$ cat config.mk
export PLATFORM = asap7
export DESIGN_NAME = mac_layer_seq
export DESIGN_NICKNAME = d
export VERILOG_FILES = /design/src/rtl/mac_layer_seq.sv
export SDC_FILE = /design/constraint.sdc
export NUM_CORES = 1
export LEC_CHECK = 0
export BUFFER_PORTS_ARGS = -buffer_cell BUFx2_ASAP7_75t_R
export CORE_UTILIZATION = 45
export CORNER = TC
export DETAILED_ROUTE_END_ITERATION = 10
export GPL_TIMING_DRIVEN = 0
export PLACE_DENSITY = 0.69
export SYNTH_ARGS = -nofsm -noshare
export SYNTH_HDL_FRONTEND = slang
export SYNTH_SLANG_ARGS = --single-unit
$ cat constraint.sdc
# times in ps, capacitances in fF
create_clock -name clk_i -period 580 [get_ports clk_i]
set_clock_uncertainty 20 [all_clocks]
set_input_delay 58 -clock clk_i [delete_from_list [all_inputs] [get_ports clk_i]]
set_output_delay 58 -clock clk_i [all_outputs]
set_load 1 [all_outputs]
$ cat src/rtl/mac_layer_seq.sv
// rtl/mac_layer_seq.sv - neuron sequencer for one signed 8x8 MAC lane
// Streams image/weight reads per neuron, times accumulator controls, hands results out on valid/ready.
module mac_layer_seq #(
  parameter int IN_LEN  = 784,
  parameter int OUT_LEN = 10,
  parameter int IA_W    = 10,
  parameter int WA_W    = 13,
  parameter int MEM_LAT = 1,
  parameter int MAC_LAT = 2
) (
  input  logic            clk_i,
  input  logic            rst_i,
  input  logic            start_i,
  input  logic            relu_i,
  output logic            busy_o,
  output logic            done_o,
  output logic            img_rd_o,
  output logic [IA_W-1:0] img_addr_o,
  output logic            wgt_rd_o,
  output logic [WA_W-1:0] wgt_addr_o,
  output logic            mac_clear_o,
  output logic            acc_en_o,
  output logic            relu_en_o,
  input  logic [31:0]     mac_result_i,
  output logic            res_valid_o,
  input  logic            res_ready_i,
  output logic [31:0]     res_data_o,
  output logic [3:0]      res_idx_o
);

  localparam int LAT = MEM_LAT + MAC_LAT;

  typedef enum logic [2:0] {
    S_IDLE, S_CLEAR, S_STREAM, S_DRAIN, S_RELU, S_CAPT, S_OUT, S_DONE
  } state_t;

  state_t          r_state, w_next;
  logic [LAT-1:0]  r_pipe;
  logic [LAT-1:0]  w_pipe_nxt;
  logic            r_relu;
  logic [IA_W-1:0] r_i;
  logic [WA_W-1:0] r_base;
  logic [WA_W-1:0] r_wa;
  logic [3:0]      r_n;
  logic            r_res_valid;
  logic [31:0]     r_res_data;
  logic [3:0]      r_res_idx;
  logic            w_rd;
  logic            w_last_in;
  logic            w_last_n;

  assign w_rd      = (r_state == S_STREAM);
  assign w_last_in = (r_i == IA_W'(IN_LEN - 1));
  assign w_last_n  = (r_n == 4'(OUT_LEN - 1));

  // Read strobe travels the memory+multiplier latency before it becomes acc_en.
  generate
    if (LAT == 1) begin : g_pipe1
      assign w_pipe_nxt = w_rd;
    end else begin : g_pipen
      assign w_pipe_nxt = {r_pipe[LAT-2:0], w_rd};
    end
  endgenerate

  always_comb begin
    w_next      = r_state;
    busy_o      = (r_state != S_IDLE);
    done_o      = 1'b0;
    mac_clear_o = 1'b0;
    relu_en_o   = 1'b0;
    img_rd_o    = w_rd;
    wgt_rd_o    = w_rd;
    img_addr_o  = w_rd ? r_i  : '0;
    wgt_addr_o  = w_rd ? r_wa : '0;
    acc_en_o    = r_pipe[LAT-1];
    case (r_state)
      S_IDLE:   if (start_i) w_next = S_CLEAR;
      S_CLEAR: begin
        mac_clear_o = 1'b1;
        w_next      = S_STREAM;
      end
      S_STREAM: if (w_last_in) w_next = S_DRAIN;
      // Exit once the last strobe is being consumed, so CAPT sees the final sum.
      S_DRAIN:  if (w_pipe_nxt == '0) w_next = r_relu ? S_RELU : S_CAPT;
      S_RELU: begin
        relu_en_o = 1'b1;
        w_next    = S_CAPT;
      end
      S_CAPT:   w_next = S_OUT;
      S_OUT:    if (res_ready_i) w_next = w_last_n ? S_DONE : S_CLEAR;
      S_DONE: begin
        done_o = 1'b1;
        w_next = S_IDLE;
      end
      default:  w_next = S_IDLE;
    endcase
  end

  always_ff @(posedge clk_i or posedge rst_i) begin
    if (rst_i) begin
      r_state     <= S_IDLE;
      r_pipe      <= '0;
      r_relu      <= 1'b0;
      r_i         <= '0;
      r_base      <= '0;
      r_wa        <= '0;
      r_n         <= '0;
      r_res_valid <= 1'b0;
      r_res_data  <= '0;
      r_res_idx   <= '0;
    end else begin
      r_state <= w_next;
      r_pipe  <= w_pipe_nxt;
      case (r_state)
        S_IDLE: if (start_i) begin
          r_relu <= relu_i;
          r_n    <= '0;
          r_base <= '0;
        end
        S_CLEAR: begin
          r_i  <= '0;
          r_wa <= r_base;
        end
        S_STREAM: begin
          r_i  <= w_last_in ? '0 : r_i + 1'b1;
          r_wa <= r_wa + 1'b1;
        end
        S_CAPT: begin
          r_res_data  <= mac_result_i;
          r_res_idx   <= r_n;
          r_res_valid <= 1'b1;
        end
        S_OUT: if (res_ready_i) begin
          r_res_valid <= 1'b0;
          r_base      <= r_base + WA_W'(IN_LEN);
          r_n         <= r_n + 1'b1;
        end
        default: ;
      endcase
    end
  end

  assign res_valid_o = r_res_valid;
  assign res_data_o  = r_res_data;
  assign res_idx_o   = r_res_idx;

endmodule

==> impl_results.md, run 1 <==
* Pre-antenna DRT Iters at 3
* Clock latency on the worst-skew pair at 65 ps
* Final slew viol count at 0
* Register Area at around 30 um2
* Main flop type after synthesis: DFFASRHQNx1
* CTS Buf Count at 9
* Synth Area per Inst at 0.1380 um2
* Die Height at between 10 and 15 um
* Num rows at 42
* Logic pwr share at between 40% and 50%
* Area Overhead vs Synth at 29.52%
* GR Util M2 at about a fifth
* Top-area cell type share of the netlist area at 49.71%
* FF+latch count, synth at 80
* Setup WS pre-CTS at 212.2 ps
* Post-synth top cells: DFFASRHQNx1 (80), INVx1 (75), NAND2x1 (48)
* Leak pwr at between 50 and 60 nW
* Remaining antenna violation count at 0
* Crit path DAT at about 360 ps
* Area contributors post-synth: DFFASRHQNx1 (50%), OA21x2 (7.2%), NAND2x1 (6.9%)
* WHS at ~8.7 ps
* Status: finished clean
* Pwr/cell area at 9788 nW/um2
* Hold Crit Class: input pin to flop
* Post-synthesis async set-or-reset flop share at 100.0%
* Grt M4 use at 2.843%
* Top-count cell post-synth: DFFASRHQNx1
* Post-synth top area cell: DFFASRHQNx1
* DRT iter0 DRCs at 79
* Worst Max-Slew Pin Slew at 142.6 ps
* Vias per cell at around 6.2
* Seq/Total Area, Yosys at between 40% and 50%
* Yosys cell types at 29
* Initial Util at 46.33%
* Power share of the clock group at 13.4%
* Crit Path Category: flop to output port
* # diodes at 0
* GR Overflow Total at 0
* Core area at ~130 um2
* CTS Root Cell: BUFx4
* Share of power burned in registers at between 30% and 40%
* Port bufs at 103
* Setup TNS at 0 ps
* Final worst setup slack at between 100 and 150 ps
* Die W at between 10 and 15 um
* Dpl hpwl at about 950 um
* DIE AREA at 186.1 um2
* Yosys warns at 1
* Switching pwr at between 0.2 and 0.3 mW
* DRC viols at 0
* Critical path peak fanout at 12
* Period utilization at 76.16%
* RSZ-0062 raised after global routing: no
* Total power draw at 0.7734 mW
* Mapped cell area at 61.00 um2
* Cts repair resizes at 0
* Final setup viols at 0
* Clock sinks at 80
* Pint at about 0.48 mW
* Worst path required time at ~500 ps
* IR drop worst, VDD at between 2 and 3 mV
* All-Layer GR Usage at 8.872%
* Final wirelength at between 1000 and 1500 um
* CTS Buffer Depth at 2
* Post-Synthesis Cells at about 440
* # Max-Cap Violations at 0
* Ports at about 100
* F_max at 2264 MHz
* Reg clk slew, reported paths at around 26 ps
* Layout cell share with drive strength beyond 1 at between 40 and 50%
* Fillers at around 700
* CTS tree: built
* CP Capture Type: output port
* Multi-input logic area at around 25 um2
* Rel. slew slack at a little under three fifths
* Vias at 4723
* R2r setup slk at 245 ps
* M3 Track Usage GR at 17.28%
* H-tree depth at 3
* RePlAce Congestion at ~0.54
* Min Tclk post-route at roughly 440 ps
* Switch share at 38.56%
* Routed WL per cell at between 1.5 and 2 um
* Global-route wire length before repair at between 2000 and 2500 um
* Final hold vios at 0
* Final #Nets at 708
* Critical Path Source Type: flop
* Vias in the first global route at roughly 4500
* Largest net degree at the start of global routing at between 40 and 50
* Gr busiest metal: M2
## worst paths after layout
| kind | start | endpoint | depth (start not counted) |
|---|---|---|---|
| worst min-delay path | mac_result_i[21] | res_data_o[21] | 3 |
| max in group asynchronous | rst_i | r_state[2] | 4 |
| worst max register to register | r_wa[1] | r_wa[9] | 6 |
| min in group asynchronous | rst_i | res_data_o[17] | 3 |
| worst min register to register | r_pipe[0] | r_pipe[1] | 1 |
| worst max-delay path | r_state[0] | wgt_addr_o[6] | 8 |
## logic make-up after synthesis
family                 synth area share, %
flip-flops                           49.71
AND/OR/NAND/NOR                      20.87
AO/OA/AOI/OAI                        19.67
other                              0.07170
buffers and inverters                8.891
XOR/XNOR                            0.7887
## state kept, by name, summed over array words and instances (netlist names)
name and cells:
r_wa 13, res_idx_o 4, r_n 4, r_pipe 3, r_state 3, r_relu 1
res_data_o 32, r_base 9, res_valid_o 1, r_i 10
## repair_timing
item	4_1_cts	5_1_grt
setup buffers	0	0
hold buffers	34	1
endpoints found under the hold margin	36	1
## cell type report
class                   count  area share, %
well taps                  84          3.100
inverters                  77          4.337
plain buffers              26          2.565
multi-input cells         258          31.91
clock buffers              12          1.735
tie cells                  80          4.429
repair buffers            139          13.14
flip-flops and latches     80          38.38
clock inverters             4         0.4060
## critical path, stage by stage (launching register included)
cell and delay, ps:
DFFASRHQNx1 78, NAND2x1 24, OR2x2 23, BUFx2 35, INVx2 17, BUFx3 31, BUFx2 39, AND2x2 28
BUFx2 19
## metrics by stage
step                cell area (um2)  std cells  utilization (%)
finish                        79.01        760            60.01
global route                  79.01        760            60.01
CTS                           78.94        759            59.96
detailed placement            74.77        709            56.79
global placement              74.42        708            56.52
floorplan                     64.46        521                -
## power by group through the flow
stage / Clock [mW] / Combinational [mW] / Sequential, mW
global placement: 0 / 0.366 / 0.299
floorplan: 0 / 0.282 / 0.293
detailed placement: 0 / 0.371 / 0.300
global route: 0.110 / 0.396 / 0.300
CTS: 0.105 / 0.376 / 0.295
finish: 0.103 / 0.375 / 0.295
## routing by layer
layer / routed length (um) / share of wire, %
M2: 505 / 39
M3: 614 / 47
M4: 141 / 11
M5: 42 / 3.2
M6: 0 / 0
M7: 0 / 0
## cells in the final DEF (no fill, tap or decap), types with 15 or more instances in the layout
cell,instances
DFFASRHQNx1,80
NAND2x1,48
AND2x2,25
OR3x1,15
INVx1,74
AO21x1,29
TIEHIx1,80
NOR2x1,18
BUFx2,160
OA21x2,43
Power figures use the tool's default switching activity.
==> run 2: changes to the inputs <==
==> constraint.sdc (replaced) <==
# times in ps, capacitances in fF
create_clock -name clk_i -period 410 [get_ports clk_i]
set_clock_uncertainty 20 [all_clocks]
set_input_delay 41 -clock clk_i [delete_from_list [all_inputs] [get_ports clk_i]]
set_output_delay 41 -clock clk_i [all_outputs]
set_load 1 [all_outputs]
==> run 2 against run 1 <==
Compared with the run above:
- routed wire length grew 3.5%
- die area stayed put
- worst hold slack better by 0.35 ps
- total power increased by 42%
- combinational power rose by 43%
==> impl_results.md, run 2 (synthesis results as in run 1) <==
* Switch share at approximately 39%
* DRC viols at 0
* Dpl hpwl at between 900 and 1000 um
* Layout cell share with drive strength beyond 1 at 43.10%
* Most common cell after layout, fill and taps aside: BUFx2
* # Max-Cap Violations at 0
* Largest net degree at the start of global routing at between 40 and 50
* Hold Path Origin: mac_result_i[21]
* Die Height at about 14 um
* Register Area at approximately 30 um2
* Port bufs at around 100
* Core area at 131.7 um2
* Power share of the clock group at 13.2%
* Max reg flops at 32
* Wire length on M4 at roughly 150 um
* Vias per cell at slightly above 6
* H-tree depth at 3
* Worst Max-Slew Pin Slew at approximately 150 ps
* Reg clk slew, reported paths at approximately 25 ps
* Crit path DAT at between 300 and 400 ps
* R2R depth at 6
* Pint at 0.6756 mW
* Status: finished clean
* CTS tree: built
* # diodes at 0
* Setup TNS at 0 ps
* Min Tclk post-route at around 390 ps
* DRT iter0 DRCs at between 80 and 90
* IR drop worst, VDD at between 3 and 4 mV
* Initial Util at about 46%
* F_max at between 2000 and 3000 MHz
* Vias at ~4900
* Clock sinks at 80
* R2r setup slk at ~76 ps
* Ports at about 100
* Most frequent cells in the layout: BUFx2 (194), DFFASRHQNx1 (80), TIEHIx1 (80), INVx1 (74), NAND2x1 (48)
* Worst path required time at 349 ps
* CP Capture Type: output port
* Final wirelength at 1348 um
* RePlAce Congestion at 0.5380
* Num rows at 42
* Final slew viol count at 0
* Wl on M2 at between 500 and 600 um
* Critical path peak fanout at 21
* Pwr/cell area at roughly 14000 nW/um2
* Hold path endpoint: res_data_o[21]
* Critical Path Source Type: flop
* Logic pwr share at between 40% and 50%
* Placed cell area at around 75 um2
* Final #Nets at 742
* Final hold vios at 0
* Vias in the first global route at approximately 4700
* Remaining antenna violation count at 0
* Pre-antenna DRT Iters at 3
* Routed WL per cell at between 1.5 and 2 um
* CTS Buffer Depth at 2
* CTS Buf Count at 9
* Hold Path Cell Cnt at 4
* Rel. slew slack at ~54%
* Leak pwr at 58.90 nW
* All-Layer GR Usage at 9.179%
* Setup Fix Bufs, Post-CTS at 0
* Switching pwr at between 0.4 and 0.5 mW
* Final setup viols at 0
* Multi-input logic area at 25.21 um2
* Period utilization at ~96%
* DIE AREA at between 150 and 200 um2
* Clock latency on the worst-skew pair at approximately 65 ps
* Area Overhead vs Synth at 33.63%
* Worst r2r src: r_wa[1]
* Design Area, Final at 81.52 um2
* Crit Path Category: flop to output port
* Fillers at between 600 and 700
* Worst R2R End: r_wa[9]
* Hold Crit Class: input pin to flop
* Global-route wire length before repair at approximately 2200 um
* RSZ-0062 raised after global routing: no
* GR Overflow Total at 0
* Share of power burned in registers at 38.0%
* Total power draw at 1.101 mW
* Die W at approximately 14 um
* CTS Root Cell: BUFx4
* DR WL M3 at 648 um
==> run 2: layer usage <==
layer  global-route usage (%)  part of all wire (%)  up-vias
M1                          -                     -     1887
M2                      20.59                    37     2659
M3                      18.46                    48      316
M4                      2.646                    11       51
M5                      3.314                   3.1        0
M6                          0                     0        0
M7                          0                     0        -
==> run 2: worst max path at each step <==
stage,cells past startpoint,end,slack [ps],start
floorplan,6,r_wa[9],94,r_wa[1]
global placement,8,wgt_addr_o[10],60,r_state[0]
detailed placement,8,wgt_addr_o[10],59,r_state[0]
CTS,7,wgt_addr_o[12],11,r_state[1]
global route,7,wgt_addr_o[12],4,r_state[1]
finish,7,wgt_addr_o[7],18,r_state[0]
==> run 2: power groups by stage <==
| stage | Sequential (mW) | Combinational, mW | Clock, mW |
|---|---|---|---|
| floorplan | 0.415 | 0.399 | 0 |
| global placement | 0.423 | 0.518 | 0 |
| detailed placement | 0.424 | 0.524 | 0 |
| CTS | 0.418 | 0.536 | 0.149 |
| global route | 0.425 | 0.566 | 0.156 |
| finish | 0.418 | 0.537 | 0.146 |
==> run 2: cell type report <==
class                           count  share of cell area, %
Tie cell                           80                  4.293
Multi-Input combinational cell    258                  30.92
Tap cell                           84                  3.005
Clock inverter                      4                 0.3935
Inverter                           77                  4.203
Timing Repair Buffer              174                  15.86
Clock buffer                       12                  1.681
Sequential cell                    80                  37.20
Buffer                             25                  2.432
==> run 2: stage by stage <==
stage / worst slack (ps) / std cells / hold WS, ps / util (%)
6_report: 18.41 / 794 / 9.052 / 61.92
5_1_grt: 4.176 / 794 / 4.179 / 61.92
4_1_cts: 11.45 / 794 / 6.464 / 61.89
3_5_place_dp: 59.25 / 709 / 33.34 / 56.79
3_3_place_gp: 59.74 / 708 / 33.69 / 56.52
2_1_floorplan: 93.78 / 521 / 31.67 / -
==> run 2: worst max-delay path, cell delays in order (launching register included) <==
cell and delay [ps]:
DFFASRHQNx1 78, NAND2x1 24, OR2x2 23, BUFx2 35
INVx2 18, BUFx4f 34, AND2x2 29, BUFx2 20
==> run 2: repair_timing <==
action	in CTS	in global routing
hold buffers	70	0
endpoints found under the setup margin	10	3
endpoints found under the hold margin	79	0
resized for setup	0	1
==> run 3: changes to the inputs <==
--- a/config.mk
+++ b/config.mk
@@ -11,6 +11,8 @@
 export DETAILED_ROUTE_END_ITERATION = 10
 export GPL_TIMING_DRIVEN = 0
 export PLACE_DENSITY = 0.69
+export RECOVER_POWER = 100
+export SKIP_LAST_GASP = 1
 export SYNTH_ARGS = -nofsm -noshare
 export SYNTH_HDL_FRONTEND = slang
 export SYNTH_SLANG_ARGS = --single-unit
==> constraint.sdc (replaced) <==
# times in ps, capacitances in fF
create_clock -name clk_i -period 480 [get_ports clk_i]
set_clock_uncertainty 20 [all_clocks]
set_input_delay 48 -clock clk_i [delete_from_list [all_inputs] [get_ports clk_i]]
set_output_delay 48 -clock clk_i [all_outputs]
set_load 1 [all_outputs]
==> run 3 against run 2 <==
Compared with the run above:
- the flow now finishes with violations (max-slew violations)
- count of clock-buffer cells in the layout unchanged
- core utilization fell by 0.32 points
- flip-flop and latch count stayed put
- total power is 15% lower
- sequential share of layout area grew 0.19 points
- critical endpoint is now wgt_addr_o[6]
- worst hold slack worse by 0.69 ps
- largest power group unchanged
- sequential power decreased by 14%
- non-clock buffer count shrank 1
- cell count decreased by 0.13%
- first-iteration DRC count up 8.6%
- global-route usage barely moved
- register-to-register slack better by 69 ps
==> impl_results.md, run 3 (synthesis results as in run 1) <==
* Status: finished with violations
* Violated checks: max-slew violations
* Initial Util at 46.33%
* Vias at approximately 4900
* Worst-path cell chain: NAND2x1 > OR2x2 > BUFx2 > INVx2 > BUFx2 > BUFx2 > AND2x2 > BUFx2
* Pre-antenna DRT Iters at 3
* Vias per cell at between 6 and 7
* Clock latency on the worst-skew pair at between 60 and 70 ps
* Critical path's most frequent cell: BUFx2
* Bufs and invs on worst path at 5
* Vias in the first global route at 4632
* R2R depth at 6
* Final slew viol count at 46
* Final worst setup slack at between 30 and 40 ps
* RSZ-0062 raised after global routing: no
* Die W at approximately 14 um
* CTS tree: built
* H-tree depth at 3
* Most frequent cells in the layout: BUFx2 (196), DFFASRHQNx1 (80), TIEHIx1 (80), INVx1 (76), NAND2x1 (48)
* Switch share at between 30% and 40%
* CTS Buf Count at 9
* CP top delay family: buffers and inverters
* Global-route wire length before repair at 2177 um
* DRT iter0 DRCs at roughly 90
* Period utilization at slightly above 90%
* R2r setup slk at 146 ps
* DIE AREA at 186.1 um2
* Core area at approximately 130 um2
* Rel. slew slack at -20.51%
* Worst path required time at a little over 400 ps
* Setup TNS at 0 ps
* IR drop worst, VDD at between 3 and 4 mV
* Leak pwr at between 50 and 60 nW
* Share of power burned in registers at 38.0%
* Worst Max-Slew Pin Slew at about 390 ps
* RePlAce Congestion at about 0.54
* Crit Path Category: flop to output port
* Min Tclk post-route at 441.4 ps
* Remaining antenna violation count at 0
* Layout cell share with drive strength beyond 1 at 42.74%
* Hold Path Origin: start_i
* Most common cell after layout, fill and taps aside: BUFx2
* Hold Path Cell Cnt at 4
* All-Layer GR Usage at between 9 and 10%
* Die Height at approximately 14 um
* Critical Path Source Type: flop
* Final #Nets at about 740
* Power share of the clock group at approximately an eighth
* F_max at between 2000 and 2500 MHz
* Final setup viols at 0
* # diodes at 0
* Critical path peak fanout at 12
* Logic pwr share at about half
* Port bufs at 103
* Crit path DAT at between 300 and 400 ps
* Slowest-stage cell, CP: DFFASRHQNx1
* GR Overflow Total at 0
* Max incr delay on CP at between 70 and 80 ps
* Dpl hpwl at 951.5 um
* Setup Fix Bufs, Post-CTS at 0
* Setup WS pre-CTS at ~120 ps
* Num rows at 42
* Hold path endpoint: r_base[5]
* Pint at about 0.58 mW
* Critical Path Source: r_state[0]
* CP Capture Type: output port
* Ports at around 100
* Area Overhead vs Synth at 32.93%
* Worst r2r src: r_wa[1]
* Clock sinks at 80
* Routed WL per cell at ~1.7 um
* Worst R2R End: r_wa[9]
* Cts repair resizes at 0
* Final hold vios at 0
* Pwr/cell area at ~12000 nW/um2
* CTS Root Cell: BUFx4
* # Max-Cap Violations at 0
* Max reg flops at 32
* Largest net degree at the start of global routing at 46
* Switching pwr at approximately 0.36 mW
* CTS Buffer Depth at 2
* DRC viols at 0
* Total power draw at between 0.9 and 1 mW
* Final wirelength at between 1000 and 1500 um
* Reg clk slew, reported paths at roughly 25 ps
* Hold Crit Class: input pin to flop
## run 3: cell type report
cell class / instances / area, um2
Fill cell: 676 / 50.56
Tap cell: 84 / 2.449
Inverter: 77 / 3.383
Clock buffer: 12 / 1.371
Buffer: 26 / 1.997
Clock inverter: 4 / 0.3208
Timing Repair Buffer: 172 / 12.54
Sequential cell: 80 / 30.33
Tie cell: 80 / 3.499
Multi-Input combinational cell: 258 / 25.21
## run 3: worst max path at each step
| stage | cells past startpoint | endpoint |
|---|---|---|
| CTS | 8 | wgt_addr_o[10] |
| finish | 8 | wgt_addr_o[6] |
| detailed placement | 8 | wgt_addr_o[10] |
| global route | 8 | wgt_addr_o[6] |
| global placement | 8 | wgt_addr_o[10] |
| floorplan | 6 | r_wa[9] |
## run 3: per-stage QoR
| stage | utilization (%) | std cells | instance area (um2) | hold WS (ps) |
|---|---|---|---|---|
| 2_1_floorplan | - | 521 | 64.46 | 31.72 |
| 3_3_place_gp | 56.52 | 708 | 74.42 | 33.69 |
| 3_5_place_dp | 56.79 | 709 | 74.77 | 33.34 |
| 4_1_cts | 61.67 | 790 | 81.20 | 0.3147 |
| 5_1_grt | 61.59 | 793 | 81.09 | 5.401 |
| 6_report | 61.59 | 793 | 81.09 | 8.362 |
## run 3: worst min-delay path, delay by kind of cell
family | cells | cell delay [ps]
simple gates | 1 | 21
buf+inv | 2 | 32
compound gates | 1 | 9
## run 3: routing by layer
| metal | routed length [um] | GRT usage (%) | share of wire, % |
|---|---|---|---|
| M5 | 44 | 3.359 | 3.2 |
| M2 | 509 | 20.69 | 37 |
| M7 | 0 | 0 | 0 |
| M6 | 0 | 0 | 0 |
| M3 | 656 | 18.26 | 48 |
| M4 | 152 | 2.646 | 11 |
## run 3: what timing repair did
item | 4_1_cts | 5_1_grt
hold buffers | 65 | 3
endpoints found under the hold margin | 78 | 3
setup endpoints to repair | 0 | 0
## run 3: power groups by stage
stage	clock network (mW)	logic, mW	registers (mW)
final	0.125	0.458	0.358
after global routing	0.133	0.482	0.363
after CTS	0.127	0.459	0.357
after detailed placement	0	0.448	0.362
after floorplan	0	0.341	0.354
after global placement	0	0.443	0.361
